**src/rtl/mem_arbiter.sv**
```systemverilog
// Burst memory arbiter: round-robin sharing of one backing-memory port between
// icache line reads and dcache line reads/writebacks, with beat (de)serialisation.
module mem_arbiter #(
    parameter int LINE_BITS = 256,
    parameter int BEAT_BITS = 64,
    parameter int ADDR_W    = 32
) (
    input  logic                 clk,
    input  logic                 rst_n,
    input  logic [ADDR_W-1:0]    i_addr,
    input  logic                 i_read,
    output logic [LINE_BITS-1:0] i_rdata,
    output logic                 i_resp,
    input  logic [ADDR_W-1:0]    d_addr,
    input  logic                 d_read,
    input  logic                 d_write,
    input  logic [LINE_BITS-1:0] d_wdata,
    output logic [LINE_BITS-1:0] d_rdata,
    output logic                 d_resp,
    output logic [ADDR_W-1:0]    bmem_addr,
    output logic                 bmem_read,
    output logic                 bmem_write,
    output logic [BEAT_BITS-1:0] bmem_wdata,
    input  logic                 bmem_ready,
    input  logic [BEAT_BITS-1:0] bmem_rdata,
    input  logic                 bmem_rvalid
);
    localparam int BEATS = LINE_BITS / BEAT_BITS;
    localparam int CNT_W = $clog2(BEATS);
    localparam int OFF_W = $clog2(LINE_BITS / 8);

    typedef enum logic [2:0] {ST_IDLE, ST_RD_CMD, ST_RD_DATA, ST_WR, ST_RESP} state_t;
    typedef enum logic {GNT_I, GNT_D} gnt_t;

    state_t               r_state;
    gnt_t                 r_last_grant;
    logic [CNT_W-1:0]     r_beat_cnt;
    logic [LINE_BITS-1:0] r_line;

    logic                 w_i_req;
    logic                 w_d_req;
    logic                 w_pick_d;
    logic                 w_last;
    logic [CNT_W-1:0]     w_cnt_nxt;
    logic [ADDR_W-1:0]    w_addr_sel;
    logic [LINE_BITS-1:0] w_fill;

    always_comb begin
        w_i_req    = i_read;
        w_d_req    = d_read | d_write;
        // r_last_grant doubles as the owner of the transaction in flight
        w_pick_d   = w_d_req && (!w_i_req || r_last_grant == GNT_I);
        w_addr_sel = w_pick_d ? d_addr : i_addr;
        w_addr_sel[OFF_W-1:0] = '0;
        w_cnt_nxt  = r_beat_cnt + CNT_W'(1);
        w_last     = (r_beat_cnt == CNT_W'(BEATS - 1));
        w_fill     = r_line;
        w_fill[int'(r_beat_cnt)*BEAT_BITS +: BEAT_BITS] = bmem_rdata;
    end

    always_ff @(posedge clk or negedge rst_n) begin
        if (!rst_n) begin
            r_state      <= ST_IDLE;
            r_last_grant <= GNT_D;
            r_beat_cnt   <= '0;
            r_line       <= '0;
            i_rdata      <= '0;
            i_resp       <= 1'b0;
            d_rdata      <= '0;
            d_resp       <= 1'b0;
            bmem_addr    <= '0;
            bmem_read    <= 1'b0;
            bmem_write   <= 1'b0;
            bmem_wdata   <= '0;
        end else begin
            case (r_state)
                ST_IDLE: begin
                    if (w_i_req || w_d_req) begin
                        r_last_grant <= w_pick_d ? GNT_D : GNT_I;
                        bmem_addr    <= w_addr_sel;
                        r_beat_cnt   <= '0;
                        if (w_pick_d && d_write) begin
                            r_line     <= d_wdata;
                            bmem_write <= 1'b1;
                            bmem_wdata <= d_wdata[BEAT_BITS-1:0];
                            r_state    <= ST_WR;
                        end else begin
                            bmem_read <= 1'b1;
                            r_state   <= ST_RD_CMD;
                        end
                    end
                end
                ST_RD_CMD: begin
                    if (bmem_ready) begin
                        bmem_read <= 1'b0;
                        r_state   <= ST_RD_DATA;
                    end
                end
                ST_RD_DATA: begin
                    if (bmem_rvalid) begin
                        r_line     <= w_fill;
                        r_beat_cnt <= w_cnt_nxt;
                        if (w_last) begin
                            // Final beat goes straight to the response register
                            bmem_addr <= '0;
                            r_state   <= ST_RESP;
                            if (r_last_grant == GNT_I) begin
                                i_resp  <= 1'b1;
                                i_rdata <= w_fill;
                            end else begin
                                d_resp  <= 1'b1;
                                d_rdata <= w_fill;
                            end
                        end
                    end
                end
                ST_WR: begin
                    if (bmem_ready) begin
                        r_beat_cnt <= w_cnt_nxt;
                        if (w_last) begin
                            bmem_write <= 1'b0;
                            bmem_wdata <= '0;
                            bmem_addr  <= '0;
                            d_resp     <= 1'b1;
                            r_state    <= ST_RESP;
                        end else begin
                            bmem_wdata <= r_line[int'(w_cnt_nxt)*BEAT_BITS +: BEAT_BITS];
                        end
                    end
                end
                ST_RESP: begin
                    i_resp  <= 1'b0;
                    d_resp  <= 1'b0;
                    r_state <= ST_IDLE;
                end
                default: r_state <= ST_IDLE;
            endcase
        end
    end
endmodule

```
**config.mk**
```make
export PLATFORM = ihp-sg13g2
export DESIGN_NAME = mem_arbiter
export DESIGN_NICKNAME = d
export VERILOG_FILES = /design/src/rtl/mem_arbiter.sv
export SDC_FILE = /design/constraint.sdc
export NUM_CORES = 2
export LEC_CHECK = 0
export ABC_AREA = 0
export BUFFER_PORTS_ARGS = -buffer_cell sg13g2_buf_4
export CORE_MARGIN = 22
export CORE_UTILIZATION = 45
export DETAILED_ROUTE_END_ITERATION = 10
export MAX_ROUTING_LAYER = Metal4
export PLACE_DENSITY = 0.74
export SLEW_MARGIN = 20
export SYNTH_ARGS = -nofsm -noshare
export SYNTH_HDL_FRONTEND = slang
export SYNTH_SLANG_ARGS = --single-unit
```
**constraint.sdc**
```tcl
create_clock -name clk -period 1.7 [get_ports clk]
set_clock_uncertainty 0.15 [all_clocks]
set_input_delay 0.17 -clock clk [delete_from_list [all_inputs] [get_ports clk]]
set_output_delay 0.17 -clock clk [all_outputs]
set_load 0.02 [all_outputs]
```
**ihp-sg13g2_excerpts/config.mk**
```make
# Some lines of ihp-sg13g2/config.mk
# A value set with ?= is a default, which the design's own settings replace.
export DONT_USE_CELLS += \
sg13g2_lgcp_1 \
sg13g2_sighold \
sg13g2_slgcp_1 \
sg13g2_dfrbp_2
export IO_PLACER_V ?= Metal2
export IO_PLACER_H ?= Metal3
export MIN_ROUTING_LAYER    ?= Metal2
export MAX_ROUTING_LAYER    ?= Metal5
```
**ihp-sg13g2_excerpts/tech.lef**
```lef
# Some lines of ihp-sg13g2/lef/sg13g2_tech.lef
LAYER Metal1
  TYPE ROUTING ;
  DIRECTION HORIZONTAL ;
  PITCH 0.42 ;
  WIDTH 0.16 ;
END Metal1
LAYER Metal2
  TYPE ROUTING ;
  DIRECTION VERTICAL ;
  PITCH 0.48 ;
  WIDTH 0.20 ;
END Metal2
LAYER Metal3
  TYPE ROUTING ;
  DIRECTION HORIZONTAL ;
  PITCH 0.42 ;
  WIDTH 0.20 ;
END Metal3
LAYER Metal4
  TYPE ROUTING ;
  DIRECTION VERTICAL ;
  PITCH 0.48 ;
  WIDTH 0.20 ;
END Metal4
LAYER Metal5
  TYPE ROUTING ;
  DIRECTION HORIZONTAL ;
  PITCH 0.42 ;
  WIDTH 0.20 ;
END Metal5
# Some lines of ihp-sg13g2/lef/sg13g2_stdcell.lef
SITE CoreSite
  CLASS CORE ;
  SIZE 0.48 BY 3.78 ;
END CoreSite
```
**ihp-sg13g2_excerpts/setRC.tcl**
```tcl
# Some lines of ihp-sg13g2/setRC.tcl
# kohm/um and pF/um, for estimates until the routed wires are extracted.
set_layer_rc -layer Metal2 -resistance 2.53519E-03 -capacitance 1.69121E-04
set_layer_rc -layer Metal3 -resistance 1.54329E-03 -capacitance 1.82832E-04
set_layer_rc -layer Metal4 -resistance 6.31424E-04 -capacitance 1.66454E-04
set_layer_rc -layer Metal5 -resistance 6.84051E-04 -capacitance 8.57431E-05
set_wire_rc -signal -resistance 2.07259E-03 -capacitance 1.73072E-04
set_wire_rc -clock -resistance 2.48603E-03 -capacitance 1.44812E-04
```
**ihp-sg13g2_excerpts/cells.lib**
```liberty
/* Excerpt of the cell library that the flow read, with its values unchanged. It holds, for a
   selection of cell families, the type with the most instances after synthesis. Some cells of the
   worst setup path after layout are included. Some of that path's arcs have their delay table, in
   full. Of an arc's conditions, only those that set its delay on the path are kept. The other
   tables are samples, cut to their first index points. Other cells, attributes and tables are
   omitted. */
/* ihp-sg13g2/lib/sg13g2_stdcell_typ_1p20V_25C.lib */
library (sg13g2_stdcell_typ_1p20V_25C) {
  delay_model : table_lookup;
  capacitive_load_unit (1,pf);
  leakage_power_unit : "1pW";
  time_unit : "1ns";
  voltage_unit : "1V";
  nom_temperature : 25;
  nom_voltage : 1.2;
  operating_conditions (sg13g2_stdcell_typ_1p20V_25C) {
    process : 1;
    temperature : 25;
    voltage : 1.2;
  }
  lu_table_template (TIMING_DELAY_7x7ds1) {
    variable_1 : input_net_transition;
    variable_2 : total_output_net_capacitance;
  }
  power_lut_template (passive_POWER_7x1ds1) {
    variable_1 : input_transition_time;
  }
  cell (sg13g2_a221oi_1) {
    area : 14.5152;
    pin (Y) {
      direction : "output";
      function : "!((A1*A2)+(B1*B2)+C1)";
      timing () {
        related_pin : "A2";
        timing_sense : negative_unate;
        timing_type : combinational;
        when : "(A1 * B1 * !B2 * !C1)";
        cell_rise (TIMING_DELAY_7x7ds1) {
          index_1 ("0.0186, 0.0966, 0.174, 0.3294, 0.6408, 1.263, 2.5074");
          index_2 ("0.001, 0.0234, 0.039, 0.0648, 0.108, 0.18, 0.3");
          values ( \
            "0.118621, 0.318279, 0.455509, 0.682144, 1.06126, 1.69295, 2.74547", \
            "0.148888, 0.349803, 0.48724, 0.714417, 1.09371, 1.72585, 2.77782", \
            "0.16945, 0.373222, 0.510878, 0.738071, 1.11769, 1.74922, 2.80309", \
            "0.200227, 0.415539, 0.554807, 0.782205, 1.16219, 1.79458, 2.84683", \
            "0.241427, 0.486626, 0.633852, 0.867223, 1.24912, 1.88153, 2.93511", \
            "0.2868, 0.592015, 0.759565, 1.01333, 1.41199, 2.05194, 3.10514", \
            "0.339234, 0.742133, 0.949066, 1.24206, 1.68704, 2.36914, 3.44898" \
          );
        }
      }
    }
    pin (A1) {
      direction : "input";
      capacitance : 0.00296655;
      rise_capacitance : 0.00294125;
      fall_capacitance : 0.00299185;
    }
    pin (A2) {
      direction : "input";
      capacitance : 0.00300247;
      rise_capacitance : 0.00305076;
      fall_capacitance : 0.00295419;
    }
    pin (B1) {
      direction : "input";
      capacitance : 0.00292453;
      rise_capacitance : 0.00291621;
      fall_capacitance : 0.00293285;
    }
    pin (B2) {
      direction : "input";
      capacitance : 0.00302059;
      rise_capacitance : 0.00308525;
      fall_capacitance : 0.00295594;
    }
    pin (C1) {
      direction : "input";
      capacitance : 0.0028559;
      rise_capacitance : 0.00293337;
      fall_capacitance : 0.00277843;
    }
  }
  cell (sg13g2_and3_2) {
    area : 12.7008;
    pin (X) {
      direction : "output";
      function : "(A*B*C)";
      timing () {
        related_pin : "C";
        timing_sense : positive_unate;
        timing_type : combinational;
        cell_fall (TIMING_DELAY_7x7ds1) {
          index_1 ("0.0186, 0.0966, 0.174, 0.3294, 0.6408, 1.263, 2.5074");
          index_2 ("0.001, 0.0468, 0.078, 0.1296, 0.216, 0.36, 0.6");
          values ( \
            "0.0819688, 0.148998, 0.184927, 0.243064, 0.339469, 0.499753, 0.766533", \
            "0.122864, 0.19063, 0.226637, 0.284784, 0.381292, 0.541547, 0.808265", \
            "0.15307, 0.222733, 0.258793, 0.317015, 0.413461, 0.573783, 0.840788", \
            "0.198512, 0.272088, 0.308413, 0.366562, 0.463003, 0.623016, 0.889708", \
            "0.263073, 0.345346, 0.38269, 0.440549, 0.536703, 0.696768, 0.96304", \
            "0.345412, 0.442281, 0.481184, 0.540064, 0.636602, 0.796243, 1.06186", \
            "0.447722, 0.565987, 0.609062, 0.670571, 0.765826, 0.92591, 1.19032" \
          );
        }
      }
    }
    pin (A) {
      direction : "input";
      capacitance : 0.00255446;
      rise_capacitance : 0.00255073;
      fall_capacitance : 0.00255819;
    }
    pin (B) {
      direction : "input";
      capacitance : 0.00252396;
      rise_capacitance : 0.00257083;
      fall_capacitance : 0.00247709;
    }
    pin (C) {
      direction : "input";
      capacitance : 0.00252784;
      rise_capacitance : 0.00258596;
      fall_capacitance : 0.00246972;
    }
  }
  cell (sg13g2_buf_1) {
    area : 7.2576;
    pin (X) {
      direction : "output";
      function : "A";
      timing () {
        related_pin : "A";
        timing_sense : positive_unate;
        timing_type : combinational;
        cell_fall (TIMING_DELAY_7x7ds1) {
          index_1 ("0.0186, 0.0966, 0.174, 0.3294, 0.6408, 1.263, 2.5074");
          index_2 ("0.001, 0.0234, 0.039, 0.0648, 0.108, 0.18, 0.3");
          values ( \
            "0.0526983, 0.107891, 0.142774, 0.200168, 0.296146, 0.455843, 0.722237", \
            "0.0854813, 0.142136, 0.177085, 0.234525, 0.330515, 0.491617, 0.756459", \
            "0.105421, 0.163464, 0.198522, 0.256115, 0.352066, 0.511884, 0.778005", \
            "0.132725, 0.194589, 0.229552, 0.287209, 0.383192, 0.54323, 0.809102", \
            "0.16867, 0.237272, 0.27227, 0.32979, 0.425438, 0.585066, 0.851331", \
            "0.212305, 0.292907, 0.329177, 0.387075, 0.482603, 0.641712, 0.908017", \
            "0.262584, 0.362418, 0.402889, 0.463657, 0.559591, 0.719389, 0.985341" \
          );
        }
      }
    }
    pin (A) {
      direction : "input";
      capacitance : 0.00226339;
      rise_capacitance : 0.00229273;
      fall_capacitance : 0.00223405;
    }
  }
  cell (sg13g2_dfrbpq_1) {
    area : 48.9888;
    cell_leakage_power : 510.516;
    pin (Q) {
      direction : "output";
      function : "IQ";
    }
    pin (CLK) {
      direction : "input";
      capacitance : 0.00276968;
      rise_capacitance : 0.00296935;
      fall_capacitance : 0.00253673;
      internal_power () {
        rise_power (passive_POWER_7x1ds1) {
          index_1 ("0.0186, 0.0966, 0.174");
          values ( \
            "0.0110468, 0.0106605, 0.0106869" \
          );
        }
      }
    }
    pin (D) {
      direction : "input";
      capacitance : 0.00141962;
      rise_capacitance : 0.00140953;
      fall_capacitance : 0.00142972;
    }
    pin (RESET_B) {
      direction : "input";
      capacitance : 0.00508666;
      rise_capacitance : 0.00509659;
      fall_capacitance : 0.00507838;
    }
    ff (IQ,IQN) {
      clear : "RESET_B'";
      clocked_on : "CLK";
      next_state : "D";
    }
  }
  cell (sg13g2_inv_1) {
    area : 5.4432;
    cell_leakage_power : 63.0032;
    pin (Y) {
      direction : "output";
      function : "!(A)";
    }
    pin (A) {
      direction : "input";
      capacitance : 0.00286745;
      rise_capacitance : 0.0029192;
      fall_capacitance : 0.00281571;
    }
  }
  cell (sg13g2_mux2_1) {
    area : 18.144;
    cell_leakage_power : 246.339;
    pin (X) {
      direction : "output";
      function : "(!S*A0)+(S*A1)";
    }
    pin (A0) {
      direction : "input";
      capacitance : 0.00278055;
      rise_capacitance : 0.00282301;
      fall_capacitance : 0.00273808;
    }
    pin (A1) {
      direction : "input";
      capacitance : 0.00288461;
      rise_capacitance : 0.0029269;
      fall_capacitance : 0.00284232;
    }
    pin (S) {
      direction : "input";
      capacitance : 0.00505031;
      rise_capacitance : 0.00509659;
      fall_capacitance : 0.00500403;
    }
  }
}
```
==> Word-level counts from Yosys, hierarchy flattened <==
Cells that the tools add are included.
{ "classes": {"addsub": 2, "n_eq_ne": 15, "shifts": 3, "n_mux": 47, "bitwise_logic": 2, "n_reduce_logical": 23} }
{ "ops": {"columns": ["op", "count"], "rows": [
  ["$mux W256", 3],
  ["$pmux W256 S2", 1],
  ["$bwmux W256", 1],
  ["$mux W64", 4],
  ["$shift A64 B33 Y256 const A", 1],
  ["$shiftx A256 B9 Y64", 1],
  ["$shiftx A64 B33 Y256", 1],
  ["$mux W32", 5],
  ["$pmux W64 S2", 1],
  ["$pmux W32 S3", 1],
  ["$neg A8 Y33", 1],
  ["$reduce_and A4 Y1", 8],
  ["$ne A2 B2 Y1 const B", 10],
  ["$mux W1", 16],
  ["$mux W3", 5],
  ["$pmux W3 S4", 1],
  ["$mux W2", 4],
  ["$reduce_bool A2 Y1", 4],
  ["$eq A3 B2 Y1 const B", 2],
  ["$pmux W1 S2", 3],
  ["$pmux W2 S3", 1],
  ["$reduce_and A6 Y1", 1],
  ["$reduce_bool A3 Y1", 2],
  ["$reduce_and A5 Y1", 1],
  ["other kinds (12)", 14]
]} }
{ "totals": {"regBits": 874, "input_bits": 391, "elab_cells": 104} }

==> Logic depth before layout (Yosys ltp) <==
{ "depth": {"depth_word": 7, "depth_mapped": 11} }

==> Worst setup path before layout <==
Ideal clock, no wire load.
{ "synth_timing": {"kind": "flip-flop to flip-flop", "from": "register r_state[1]", "to": "register i_rdata[140]", "setup_time_ns": 0.119, "t_arrival_ns": 1.155, "required_ns": 1.431, "slack_ns": 0.276, "path_stages_with_launch": 12, "path_buffers": 7, "path_cell_list": "dfrbpq_1 -> buf_8 -> nor2b_2 -> buf_8 -> and2_2 -> buf_8 -> nand3_1 -> buf_4 -> buf_16 -> buf_16 -> buf_16 -> mux2_1"} }
{ "synth_via": {"elab_chain_len": 2} }
{ "synth_lines": {"columns": ["element", "line_no", "text"], "rows": [
  ["start: declaration", "35", "state_t r_state;"],
  ["start signal: assignment", "63", "r_state <= ST_IDLE;"],
  ["start signal: assignment", "86", "r_state <= ST_WR;"],
  ["start signal: assignment", "89", "r_state <= ST_RD_CMD;"],
  ["$eq A3 B2 Y1", "76", "case (r_state)"],
  ["$reduce_and A4 Y1 (no line)", null, null],
  ["end signal: assignment", "109", "i_rdata <= w_fill;"],
  ["end: declaration", "12", "output logic [LINE_BITS-1:0] i_rdata,"]
]} }
Every way passes these cells.
A chain may end at the register's enable or synchronous reset.

==> Worst setup path after layout <==
{ "layout_timing": {"from": "input port i_read", "to": "register r_line[29]"} }
{ "layout_via": {"elab_chain_len": 6, "word_cells_on_any_way": 8, "classes_between": "2 x eq/ne; 6 x reduce/logical"} }
{ "layout_lines": {"columns": ["element", "line_no", "text"], "rows": [
  ["start: declaration", "11", "input logic i_read,"],
  ["$logic_not A1 Y1", "52", "w_pick_d = w_d_req && (!w_i_req || r_last_grant == GNT_I);"],
  ["$logic_or A1 B1 Y1", "52", null],
  ["$logic_and A1 B1 Y1", "52", null],
  ["$logic_and A1 B1 Y1", "82", "if (w_pick_d && d_write) begin"],
  ["$ne A2 B2 Y1 (no line)", null, null],
  ["$reduce_and A4 Y1 (no line) (*)", null, null],
  ["end signal: assignment", "83", "r_line <= d_wdata;"],
  ["end signal: assignment", "101", "r_line <= w_fill;"],
  ["end: declaration", "38", "logic [LINE_BITS-1:0] r_line;"]
]} }
Every way passes the cells marked *; elsewhere a longest branch is shown, timed or not.

==> Use of the excerpt's cells after synthesis <==
{ "synth_cells_by_type": {"columns": ["cell_type", "count", "area_um2"], "rows": [
  ["dfrbpq_1", 869, 42571.3],
  ["mux2_1", 640, 11612.2],
  ["inv_1", 517, 2814.1],
  ["a221oi_1", 319, 4630.3],
  ["buf_1", 128, 929.0],
  ["and3_2", 2, 25.4],
  ["types not in the excerpt (23)", 1095, 10644.9],
  ["all cells", 3570, 73227.2]
]} }

==> Worst setup path after layout, arc by arc <==
With extracted wires. A load is pins plus wire; the timer also models wire resistance, so a delay can differ from the table's value at that load.
{ "layout_path_start": {"kind": "input port to flip-flop", "port_arrival_ns": 0.1700} }
{ "layout_path_arcs": {"columns": ["cell_type", "pins", "edges", "wire_delay_in_ns", "input_transition_ns", "load_pF", "cell_delay_ns", "t_out_ns"], "rows": [
  ["dlygate4sd3_1", "A -> X", "rise -> rise", 0.0005, 0.0010, 0.0216, 0.4070, 0.5775],
  ["buf_4", "A -> X", "rise -> rise", 0.0007, 0.1058, 0.0179, 0.1301, 0.7083],
  ["nand2b_1", "B -> Y", "rise -> fall", 0.0003, 0.0377, 0.0216, 0.1329, 0.8415],
  ["and3_2", "C -> X", "fall -> fall", 0.0004, 0.1342, 0.0429, 0.1999, 1.0417],
  ["buf_8", "A -> X", "fall -> fall", 0.0008, 0.0842, 0.0665, 0.1154, 1.1578],
  ["buf_1", "A -> X", "fall -> fall", 0.0060, 0.0429, 0.0393, 0.1536, 1.3175],
  ["buf_1", "A -> X", "fall -> fall", 0.0010, 0.1267, 0.0493, 0.2080, 1.5265],
  ["a221oi_1", "A2 -> Y", "fall -> rise", 0.0004, 0.1573, 0.0098, 0.2449, 1.7718]
]} }
{ "layout_capture": {"t_arrival_ns": 1.7720, "required_ns": 1.7372, "slack_ns": -0.0348} }

==> out/results.txt <==
die height -> 447.4 um
final count of pins violating max slew -> 0
DR vias -> 36.06k
sequential fraction of the synthesis area -> 0.5814
worst hold slack -> 0.1472 ns
critical path class -> input pin to register
Max Fclk -> 0.5764 GHz
worst min path class -> register to register
deepest level of the CTS H-tree -> 4
total wire length -> 230400 um
Worst setup SP type -> input pin
clk root buf -> buf_16
CP required -> 1.74 ns
Hold Path End -> r_line[211]
total track usage -> 0.1994
Critical R2R Capture -> bmem_wdata[3]
slew at the pin closest to its max-slew limit -> 0.3646 ns
r2r setup slk -> 0.06 ns
cts bufs inserted -> 126
routed length per instance -> 42.25 um
share of layout cells above drive strength 1 -> 0.2533
total core area -> 161600 um2
starting density of the core -> 0.4533
critical path peak fanout -> 8
setup violators final -> 17
Lkg Pwr -> 4.784 uW
Die ar. -> 200200 um2
Post-DRT Antenna Nets -> 0
grt ovf -> 0
max-fanout violation count -> 1
insertion delay to the later sink of the worst-skew pair -> 0.36 ns
Final Power -> 88590 uW
worst hold stages -> 2
R2R depth -> 6
Placer Congestion -> 0.8026
status -> finished, violations left
Tapcells -> 0
FF-to-FF Start -> r_beat_cnt[1]
final core area utilization -> 0.6349
Synth Area per Inst -> 20.51 um2
drt initial violations -> 2869
Fin Setup TNS -> -0.1897 ns
CTS clk-pin slew, worst paths -> 0.03 ns
I/O pins -> 1003
Syn Inst Count -> 3570
drt pass-1 iters -> 5
Syn-to-layout area delta -> 40.07%
Ys Warns -> 1
MaxCap Viol Count -> 0
layout net count -> 5841
Sink Count -> 869
register bit total from synthesis -> 869
Placement Rows -> 106
DP Worst Slack -> -0.1170 ns
initial antenna violation count -> 1
WP data arrival -> 1.77 ns
post-synth cell types -> 29
fin crit period -> 1.735 ns
Clock Path Buffers -> 3
final worst-path cycle share -> 1.020
vias in the first global route -> 36.56k
HP Start -> r_line[211]
PnR worst setup slack -> -0.03478 ns
IO Port Bufs -> 987
first-pass GRT wire length -> 326000 um
Rel. slew slack -> 0.8546
Die X -> 447.4 um
Via density -> 6.612
DP HPWL -> 177700 um
Power Density -> 863.7 nW/um2
drt drc -> 0
VDD IR-drop max -> 28.18 mV
Critical Path End Type -> register
Hold Vio Cnt, Final -> 0
CTS tree -> built
violated checks -> fanout limit, setup timing
post-synthesis cell area -> 73230 um2
largest net degree at the start of global routing -> 17
## stage by stage
step / cell area (um2) / cells
6_report: 102600 / 5453
3_5_place_dp: 90290 / 4930
2_1_floorplan: 73260 / 3574
3_3_place_gp: 90250 / 4925
4_1_cts: 102500 / 5445
5_1_grt: 102600 / 5452
## layer usage
layer	up-vias	wire length, um	share of wire	track usage
Metal1	16710	-	-	-
Metal2	17660	117900	0.51	0.3625
Metal3	1685	97810	0.42	0.2201
Metal4	0	14710	0.064	0.01045
Metal5	-	0	0	-
## placed cells by master, fill, tap and decap left out, types with 5 or more instances in the layout
cell / count
a21o_1: 29
a21oi_1: 94
a221oi_1: 319
a22oi_1: 5
buf_1: 468
buf_16: 132
buf_2: 132
buf_4: 1025
buf_8: 77
dfrbpq_1: 866
dlygate4sd3_1: 381
inv_1: 516
mux2_1: 640
nand2_1: 199
nand3_1: 38
nor2_1: 261
o21ai_1: 234
tielo: 5
## worst max-delay path, stage by stage
cell and delay, ns:
dlygate4sd3_1 0.41, buf_4 0.13, nand2b_1 0.13, and3_2 0.20, buf_8 0.12, buf_1 0.15
buf_1 0.21, a221oi_1 0.24
## cells in the mapped netlist
library cell	n	area, um2
nor2b_2	1	12.70
and3_2	2	25.40
nor2b_1	5	45.36
a221oi_1	319	4630
and2_1	3	27.22
buf_2	99	898.1
nand3_1	38	344.7
buf_4	56	812.9
nor2_1	262	1901
nor3_2	1	16.33
buf_16	14	635.0
a22oi_1	5	54.24
nand2b_1	2	18.14
buf_1	128	929.0
mux2_1	640	11610
nand2_1	199	1444
dfrbpq_1	869	42570
or3_1	1	12.70
buf_8	40	943.5
nor2_2	1	10.89
or4_1	3	43.55
and2_2	1	10.89
inv_1	517	2814
or2_1	3	27.22
a21oi_1	95	861.8
o21ai_1	234	2123
tielo	1	7.258
a21o_1	29	368.3
nand3b_1	2	25.40
## flip-flops by register name, indices dropped and copies added (netlist names), 2 cells and up
register    cells
d_rdata       256
i_rdata       256
r_line        256
bmem_wdata     64
bmem_addr      27
r_state         3
r_beat_cnt      2
## logic make-up (layout without fill, tap and decap cells)
group,count (synthesis),count (layout),share of synthesized area
other cells,1,6,0.00009911
mux,640,640,0.1586
simple gates,524,524,0.05416
flops,869,869,0.5814
compound gates,682,682,0.1098
buf+inv,854,2732,0.09604
## cell type report
| cell class | count | area [um2] |
|---|---|---|
| tie cells | 5 | 36.29 |
| fillers | 7045 | 58990 |
| diodes | 1 | 5.443 |
| inverters | 517 | 2816 |
| repair buffers | 2085 | 27620 |
| flip-flops and latches | 869 | 42580 |
| clock buffers | 130 | 5875 |
| multi-input cells | 1846 | 23640 |
## report_power, final
| part | switching, uW | internal, uW |
|---|---|---|
| Sequential | 3260 | 38900 |
| Clock | 6180 | 11000 |
| Combinational | 15400 | 13800 |
| Total | 24900 | 63700 |
## worst max path at each step
stage             startpoint      endpoint  depth (start not counted)  slack, ns
6_report              i_read    r_line[29]                          8      -0.03
2_1_floorplan     r_state[1]  i_rdata[140]                         11       0.28
3_5_place_dp      r_state[1]   r_line[121]                          8      -0.12
5_1_grt        r_beat_cnt[1]   d_rdata[91]                          9     -0.002
4_1_cts        r_beat_cnt[0]   d_rdata[75]                          7      0.008
3_3_place_gp   r_beat_cnt[0]    r_line[23]                          6      -0.01
## repair_timing
action | 4_1_cts | 5_1_grt
hold endpoints to repair | 554 | 0
pin swaps | 2 | 7
setup buffers | 4 | 7
hold buffers | 381 | 0
cloned | 0 | 0
resized for setup | 7 | 17
setup endpoints to repair | 83 | 345
Power figures use the tool's default switching activity.
